$ cat config.mk
export PLATFORM = asap7
export DESIGN_NAME = loop_seq_ctrl
export DESIGN_NICKNAME = d
export VERILOG_FILES = /design/src/rtl/loop_seq_ctrl.sv
export SDC_FILE = /design/constraint.sdc
export NUM_CORES = 2
export LEC_CHECK = 0
export BUFFER_PORTS_ARGS = -buffer_cell BUFx2_ASAP7_75t_R
export CAP_MARGIN = 20
export CORE_UTILIZATION = 60
export CORNER = TC
export CTS_CLUSTER_SIZE = 8
export DETAILED_ROUTE_END_ITERATION = 8
export HOLD_SLACK_MARGIN = 8.0
export PLACE_DENSITY = 0.82
export SYNTH_ARGS = -nofsm -noshare
export SYNTH_HDL_FRONTEND = slang
export SYNTH_SLANG_ARGS = --single-unit
$ cat constraint.sdc
# times in ps, capacitances in fF
create_clock -name clk -period 4640 [get_ports clk]
set_input_delay 464 -clock clk [delete_from_list [all_inputs] [get_ports clk]]
set_output_delay 464 -clock clk [all_outputs]
set_load 2 [all_outputs]
$ cat src/rtl/loop_seq_ctrl.sv
// rtl/loop_seq_ctrl.sv - nested-loop sequencer driving stride-walker loop events
//
// Purpose: stores per-level iteration counts, then walks the loop nest level by level.
// It emits init/enter/iterate/exit events on a shared loop-index bus and ends each
// nest with a single-cycle loop_ctrl_done pulse.
//
// Ports:
//   clk, reset        clock, asynchronous active-high reset
//   cfg_loop_iter_v   write one level's count (iterations-1), outermost level first
//   cfg_loop_iter     iteration count minus one for the next level
//   start             begin walking the programmed nest
//   stall             freeze the sequencer; event outputs read 0 while frozen
//   busy              high from the first event through the done pulse
//   loop_index        level the current event refers to
//   loop_index_valid  one iteration step at loop_index (ITER or STEP)
//   loop_init         nest initialisation pulse
//   loop_enter        entering level loop_index
//   loop_exit         level loop_index finished
//   loop_ctrl_done    whole nest complete
module loop_seq_ctrl #(
    parameter int LOOP_ID_W = 5,
    parameter int ITER_W    = 16
) (
    input  logic                 clk,
    input  logic                 reset,
    input  logic                 cfg_loop_iter_v,
    input  logic [ITER_W-1:0]    cfg_loop_iter,
    input  logic                 start,
    input  logic                 stall,
    output logic                 busy,
    output logic [LOOP_ID_W-1:0] loop_index,
    output logic                 loop_index_valid,
    output logic                 loop_init,
    output logic                 loop_enter,
    output logic                 loop_exit,
    output logic                 loop_ctrl_done
);

    localparam int DEPTH = 2 ** LOOP_ID_W;

    typedef enum logic [2:0] {IDLE, INIT, ENTER, ITER, EXIT, STEP, DONE} state_t;

    // The state register names the event that will be emitted on the next
    // non-stalled edge, so each event lands in the output registers on the same
    // edge its state is executed. This gives loop_init the cycle after start.
    state_t               state;
    logic [LOOP_ID_W-1:0] cur_lvl;
    logic [LOOP_ID_W:0]   num_lvl;
    logic [ITER_W-1:0]    iter_mem [DEPTH];
    logic [ITER_W-1:0]    cnt      [DEPTH];

    logic [LOOP_ID_W-1:0] prev_lvl;
    logic                 last_lvl;
    logic                 cfg_ok;

    assign prev_lvl = cur_lvl - LOOP_ID_W'(1);
    assign last_lvl = ({1'b0, cur_lvl} == num_lvl - (LOOP_ID_W+1)'(1));
    // The top bit of num_lvl set means the table is full.
    assign cfg_ok   = cfg_loop_iter_v && (state == IDLE) && !start && !num_lvl[LOOP_ID_W];

    always_ff @(posedge clk) begin
        if (cfg_ok)
            iter_mem[num_lvl[LOOP_ID_W-1:0]] <= cfg_loop_iter;
    end

    always_ff @(posedge clk or posedge reset) begin
        if (reset) begin
            state            <= IDLE;
            cur_lvl          <= '0;
            num_lvl          <= '0;
            for (int i = 0; i < DEPTH; i++)
                cnt[i] <= '0;
            busy             <= 1'b0;
            loop_index       <= '0;
            loop_index_valid <= 1'b0;
            loop_init        <= 1'b0;
            loop_enter       <= 1'b0;
            loop_exit        <= 1'b0;
            loop_ctrl_done   <= 1'b0;
        end else begin
            if (cfg_ok)
                num_lvl <= num_lvl + (LOOP_ID_W+1)'(1);

            loop_index       <= '0;
            loop_index_valid <= 1'b0;
            loop_init        <= 1'b0;
            loop_enter       <= 1'b0;
            loop_exit        <= 1'b0;
            loop_ctrl_done   <= 1'b0;

            if (!stall) begin
                busy <= 1'b1;
                case (state)
                    IDLE: begin
                        if (!start) begin
                            busy <= 1'b0;
                        end else if (num_lvl == '0) begin
                            // Empty nest: the done event is emitted straight away.
                            loop_ctrl_done <= 1'b1;
                        end else begin
                            loop_init <= 1'b1;
                            cur_lvl   <= '0;
                            state     <= ENTER;
                        end
                    end
                    INIT: begin
                        loop_init <= 1'b1;
                        cur_lvl   <= '0;
                        state     <= ENTER;
                    end
                    ENTER: begin
                        loop_enter   <= 1'b1;
                        loop_index   <= cur_lvl;
                        cnt[cur_lvl] <= '0;
                        if (last_lvl)
                            state <= ITER;
                        else
                            cur_lvl <= cur_lvl + LOOP_ID_W'(1);
                    end
                    ITER: begin
                        loop_index_valid <= 1'b1;
                        loop_index       <= cur_lvl;
                        if (cnt[cur_lvl] == iter_mem[cur_lvl])
                            state <= EXIT;
                        else
                            cnt[cur_lvl] <= cnt[cur_lvl] + ITER_W'(1);
                    end
                    EXIT: begin
                        loop_exit  <= 1'b1;
                        loop_index <= cur_lvl;
                        if (cur_lvl == '0) begin
                            state <= DONE;
                        end else begin
                            // A finished outer level cascades into another exit.
                            cur_lvl <= prev_lvl;
                            if (cnt[prev_lvl] != iter_mem[prev_lvl])
                                state <= STEP;
                        end
                    end
                    STEP: begin
                        loop_index_valid <= 1'b1;
                        loop_index       <= cur_lvl;
                        cnt[cur_lvl]     <= cnt[cur_lvl] + ITER_W'(1);
                        cur_lvl          <= cur_lvl + LOOP_ID_W'(1);
                        state            <= ENTER;
                    end
                    DONE: begin
                        loop_ctrl_done <= 1'b1;
                        num_lvl        <= '0;
                        state          <= IDLE;
                    end
                    default: state <= IDLE;
                endcase
            end
        end
    end

endmodule
Word level (Yosys, flattened, before mapping)
Memories as Yosys holds them, arrays and structs flattened.
Cells that the tools add are included.
Storage, ports and cells
  flip-flop bits (word level): 537
  RAM bits: 512
  input port bits: 21
  memories: 1
Memory list
  iter_mem: words 32, bits a word 16, rd ports 2, clocked after memory_dff 0, wr ports 1, RTL line 49  | logic [ITER_W-1:0] iter_mem [DEPTH];
Cells by class
  $add $sub $neg: 5
  magnitude comparators: 3
  equality and inequality tests: 17
  mux-type cells: 46
  bitwise operators: 5
  reduce and logical (&&, ||, !) cells: 17
Operators by type and width (number)
  case mux 512 bit (3 select lines): 1
  bitwise AND 512 bit: 1
  bitwise mux 512 bit: 1
  2-to-1 mux 512 bit: 1
  NOT 512 bit: 1
  binary-select mux 16 bit (select 5 bit): 2
  demux 16 bit (select 5 bit): 1
  2-to-1 mux 16 bit: 5
  2-to-1 mux 5 bit: 6
  case mux 5 bit (5 select lines): 1
  2-to-1 mux 3 bit: 6
  2-to-1 mux 6 bit: 3
  adder 16 x 1 -> 16 bit, second input constant: 1
  equality test 16 bit: 1
  2-to-1 mux 1 bit: 16
  != test 16 bit: 1
  case mux 3 bit (5 select lines): 1
  != test 2 bit, second input constant: 7
  greater-or-equal comparator 6 bit, second input constant: 2
  NOT 5 -> 6 bit: 2
  AND reduction 6 bit: 2
  equality test 3 bit, second input constant: 3
  adder 6 x 1 -> 6 bit, second input constant: 1
  equality test 3 x 2 -> 1 bit, second input constant: 2
  19 further kinds: 25

Longest topological paths before layout
  depth in word-level cells: 9
  depth in mapped cells: 19

Worst setup path before layout
Ideal clock, no wire load.
  kind: input -> register
  start: in stall
  end: reg cnt[104] in the netlist's numbering
  data arrival time: 733.7 ps
  required time: 4611.9 ps
  setup slack: 3878.3 ps
  stages on the path: 10
  buffers on the path: 4
  cell sequence: OR4x1 -> BUFx2 -> INVx1 -> NOR2x1 -> OR3x2 -> BUFx6f -> OA21x2 -> BUFx6f -> BUFx12f -> OAI22x1
Between the ends
  cells in the longest elaborated chain, start to end: 2
RTL lines
  start, declared: RTL line 29  | input logic stall,
  NOT 1 bit (no source line)
  AND reduction 3 bit (no source line)
  end signal, assigned by index: RTL line 126  | cnt[cur_lvl] <= cnt[cur_lvl] + ITER_W'(1);
  end signal, assigned by index: RTL line 143  | cnt[cur_lvl] <= cnt[cur_lvl] + ITER_W'(1);
  end, declared: RTL line 50  | logic [ITER_W-1:0] cnt [DEPTH];
Every way passes these cells.
A chain may end at the register's enable or synchronous reset.

Worst setup path in the final report
  start: reg cur_lvl[1]
  end: reg cnt[281] in the netlist's numbering
Between the ends
  cells in the longest elaborated chain, start to end: 8
RTL lines
  start, declared: RTL line 47  | logic [LOOP_ID_W-1:0] cur_lvl;
  start signal, assigned: RTL line 118  | cur_lvl <= cur_lvl + LOOP_ID_W'(1);
  start signal, assigned: RTL line 135  | cur_lvl <= prev_lvl;
  start signal, assigned: RTL line 144  | cur_lvl <= cur_lvl + LOOP_ID_W'(1);
  NOT 5 -> 6 bit (not written as such)
  binary-select mux 16 bit (select 5 bit) (tied with other cells): RTL line 123, 126, 143
  2-to-1 mux 16 bit (not written as such) / logical AND 1 bit (equally long branches)
  2-to-1 mux 16 bit (on tied branches)
  adder 16 x 1 -> 16 bit / demux 16 bit (select 5 bit) (equally long branches): RTL line 126, 143, 114
  bitwise mux 512 bit / NOT 512 bit (equally long branches)
  2-to-1 mux 512 bit / bitwise AND 512 bit (equally long branches)
  case mux 512 bit (3 select lines): RTL line 93  | case (state)
Parallel ways exist; a longest one is shown, timed or not. The select of a mux whose other input is x is not followed.

==> impl_metrics.csv <==
group,metric,value,unit
worst_setup_path,cp.required,4727,ps
pwr,power.total,1.634,mW
floorplan,start_util,60.35,%
pwr,p_int,940.1,uW
min_path,min-delay-start,"cnt[11]",
drt,avgViaCountPerCell,9.514,
drt,vias,70810,
worst_setup_path,r2r_slack,3143,ps
pwr,p_switching,693.2,uW
synthesis,synth_area_leaders,"DFFASRHQNx1, DFFHQNx1, OA211x2, AO21x1, NAND2x1",
drt,wl_per_cell,3.501,um
drt,firstDrtPassIters,7,
pwr,ir_worst_vdd,0.9513,mV
placed_design,dpl.hpwl,16000,um
run,maxCapViolCount,0,
synthesis,synth_top_cell_by_area,"DFFASRHQNx1",
worst_setup_path,crit_end,"cnt[281]",
clock_network,path_clk_slew,10,ps
floorplan,die_h,41.07,um
drt,initialDrtViolationCount,2700,
final_layout,drive_gt1_share,21.99,%
worst_setup_path,cpPeakStageDelay,172,ps
floorplan,rows,144,
floorplan,die_area,0.001687,mm^2
worst_setup_path,r2r-end,"cnt[281]",
pwr,p_leak,796.6,nW
global_route,grt_first_pass_wirelength,36840,um
drt,drc_errors,0,
final_layout,diodes,0,
synthesis,synthArstFlopShare,51.19,%
timing,finClkSkew,17.25,ps
synthesis,synthDominantCellAreaShare,22.22,%
clock_network,cts_hold_buf,0,
pwr,combPwrFrac,52.1,%
final_layout,area_growth,4.495,%
synthesis,netlist_area,916.1,um^2
synthesis,synth-seq-cells,1049,
worst_setup_path,cp_data_arrival_time,1584,ps
worst_setup_path,crit_chain,"BUFx3, BUFx10, BUFx10, BUFx6f, BUFx10, NAND2x1, OA211x2, OR3x1, AO222x2, AO221x1, XNOR2x2, AND5x1, AND4x1, NOR2x2, BUFx6f, OAI21x1, AOI22x1",
worst_setup_path,reg2reg_depth,17,
final_layout,fin_nets,7075,
clock_network,clk_path_buf_depth,3,
global_route,track_usage,17.83,%
final_layout,final_cell_area,957.3,um^2
synthesis,synth_most_common_cell,"OA211x2",
synthesis,synth-main-ff-cell,"DFFASRHQNx1",
status,violations,"slew limit",
clock_network,cts_sinks,1049,
pwr,power.density,1707,mW/mm^2
timing,fin_setup_tns,0,ps
worst_setup_path,crit_path_max_fanout,172,
clock_network,cts.repair.resized,0,
global_route,grt_max_degree,190,
timing,slew_headroom,-30.27,%
placed_design,place_area,903.9,um^2
timing,finalSetupViolations,0,
clock_network,cts_setup_buffers,0,
global_route,grt_pass1_vias,58770,
min_path,hp-class,"reg -> reg",
worst_setup_path,crit_slowest_cell,"OAI21x1",
clock_network,htree_levels,4,
floorplan,die_x,41.07,um
clock_network,cts_made_buffers,149,
pwr,switching_share,42.42,%
worst_setup_path,cp-end-kind,"flop",
worst_setup_path,cp-startpoint,"cur_lvl[1]",
worst_setup_path,timing.rr.start,"cur_lvl[1]",
synthesis,ys_seq_area_share,38.52,%
global_route,overflow,0,
drt,ant_nets,0,
timing,post-route-min-period,1497,ps
timing,worstMarginPinSlew,416.9,ps
placed_design,place_congestion,0.6799,
synthesis,synth_common_cells,"OA211x2, AO21x1, NAND2x1",
status,status,"complete, but fails checks",
placed_design,portBuffers,31,
pwr,p_seq_share,26.4,%
worst_setup_path,cp_common_cell,"BUFx10",
floorplan,io_pins,32,
synthesis,synth_area_per_cell,0.1321,um^2
drt,wirelength,26050,um
clock_network,cts_tree,"built",
synthesis,synth_cell_types,50,
timing,hold_viol,0,
worst_setup_path,cp-start-kind,"flop",
timing,maxSlewViolCount,195,
timing,post-route-period-util,32.27,%
synthesis,yosys_warnings,1,
worst_setup_path,crit_type,"reg -> reg",
floorplan,core_area,0.001518,mm^2
timing,fmax,0.6679,GHz
synthesis,synth_cells,6937,
pwr,clockPowerShare,21.5,%
clock_network,clock_latency,129,ps
timing,rsz0062_at_grt,"no",
clock_network,clockRootBuffer,"BUFx8",
[kinds of logic after synthesis]
family                    after synthesis  share of synthesized area [%]
AOI/OAI and AO/OA                    2509                          31.91
xor gates and xnor gates               46                         0.8069
buffers and inverters                1363                          9.565
DFF                                  1049                          38.52
other                                   1                       0.004775
and+or+nand+nor                      1969                          19.19
[sequential cells by signal (all words and copies together), names as in the netlist]
register / count
busy: 1
cnt: 512
cur_lvl: 5
iter_mem: 512
loop_ctrl_done: 1
loop_enter: 1
loop_exit: 1
loop_index: 5
loop_index_valid: 1
loop_init: 1
num_lvl: 6
state: 3
[per-stage QoR]
| stage | utilization, % | hold WS, ps | std cells | worst slack [ps] |
|---|---|---|---|---|
| floorplan | - | 53.41 | 7473 | 2675 |
| global placement | 59.51 | 56.08 | 7256 | 3438 |
| detailed placement | 59.55 | 56.86 | 7260 | 3421 |
| CTS | 62.97 | 56.67 | 7438 | 3406 |
| global route | 63.06 | 57.71 | 7442 | 3225 |
| finish | 63.06 | 56.84 | 7442 | 3143 |
[layer usage]
metal	track usage, %	vias to the layer above	wire length [um]
M1	-	23990	-
M2	39.72	37860	6983
M3	34.08	8011	11980
M4	9.792	867	6014
M5	4.478	70	1014
M6	0	4	56
M7	0.05543	-	10
[cells in the final DEF, fill, tap and decap left out, types with 7 or more instances in the layout]
cell type / netlist / layout
DFFHQNx1: 512 / 512
AOI211x1: 53 / 53
OA22x2: 7 / 7
DFFASRHQNx1: 537 / 537
OR3x1: 337 / 337
INVx1: 667 / 664
OR4x1: 33 / 33
NOR3x1: 7 / 7
XOR2x2: 8 / 8
NOR2x2: 18 / 18
OA33x2: 11 / 11
BUFx16f: 0 / 151
OR2x2: 24 / 24
OA21x2: 99 / 99
AND3x1: 80 / 80
OA211x2: 848 / 848
INVx8: 0 / 9
BUFx3: 123 / 66
AND4x1: 14 / 14
AO22x1: 22 / 22
XNOR2x2: 37 / 37
OAI22x1: 383 / 383
BUFx2: 489 / 45
AND5x1: 9 / 9
TIEHIx1: 1 / 537
AO221x1: 45 / 45
AO32x1: 46 / 46
AO21x1: 721 / 721
AOI221x1: 10 / 10
AND2x2: 131 / 131
AO33x2: 33 / 33
BUFx10: 0 / 10
AOI21x1: 94 / 94
OAI21x1: 60 / 60
NAND2x1: 720 / 720
AOI22x1: 52 / 52
BUFx6f: 33 / 15
NOR2x1: 575 / 575
[critical path: cells and delay by family (launching register included)]
kind / cells / cell delay, ps
buf+inv: 6 / 461
simple gates: 5 / 182
flops: 1 / 71
xor+xnor: 1 / 32
compound gates: 5 / 348
[cell type report]
class | count | area (um^2)
inverter | 668 | 29.39
tap | 361 | 10.53
fill | 7108 | 560.7
clock buffer | 166 | 49.63
timing repair buffer | 125 | 13.57
clock inverter | 12 | 2.231
tie | 537 | 23.49
multi-input combinational | 4524 | 475.5
sequential | 1049 | 352.9
[power by group through the flow]
stage / clock network, mW / registers (mW) / logic (mW)
after floorplan: 0 / 0.429 / 0.716
after global placement: 0 / 0.433 / 0.809
after detailed placement: 0 / 0.435 / 0.818
after CTS: 0.350 / 0.430 / 0.821
after global routing: 0.361 / 0.434 / 0.861
final: 0.352 / 0.431 / 0.851
[worst min-delay path by stage]
stage | end | slack [ps] | depth (start not counted)
floorplan | cnt[183] | 53 | 1
global route | cnt[340] | 58 | 1
finish | cnt[11] | 57 | 1
detailed placement | cnt[123] | 57 | 1
global placement | cnt[123] | 56 | 1
CTS | cnt[511] | 57 | 1
Note: power is estimated with default switching activity, not from simulation.
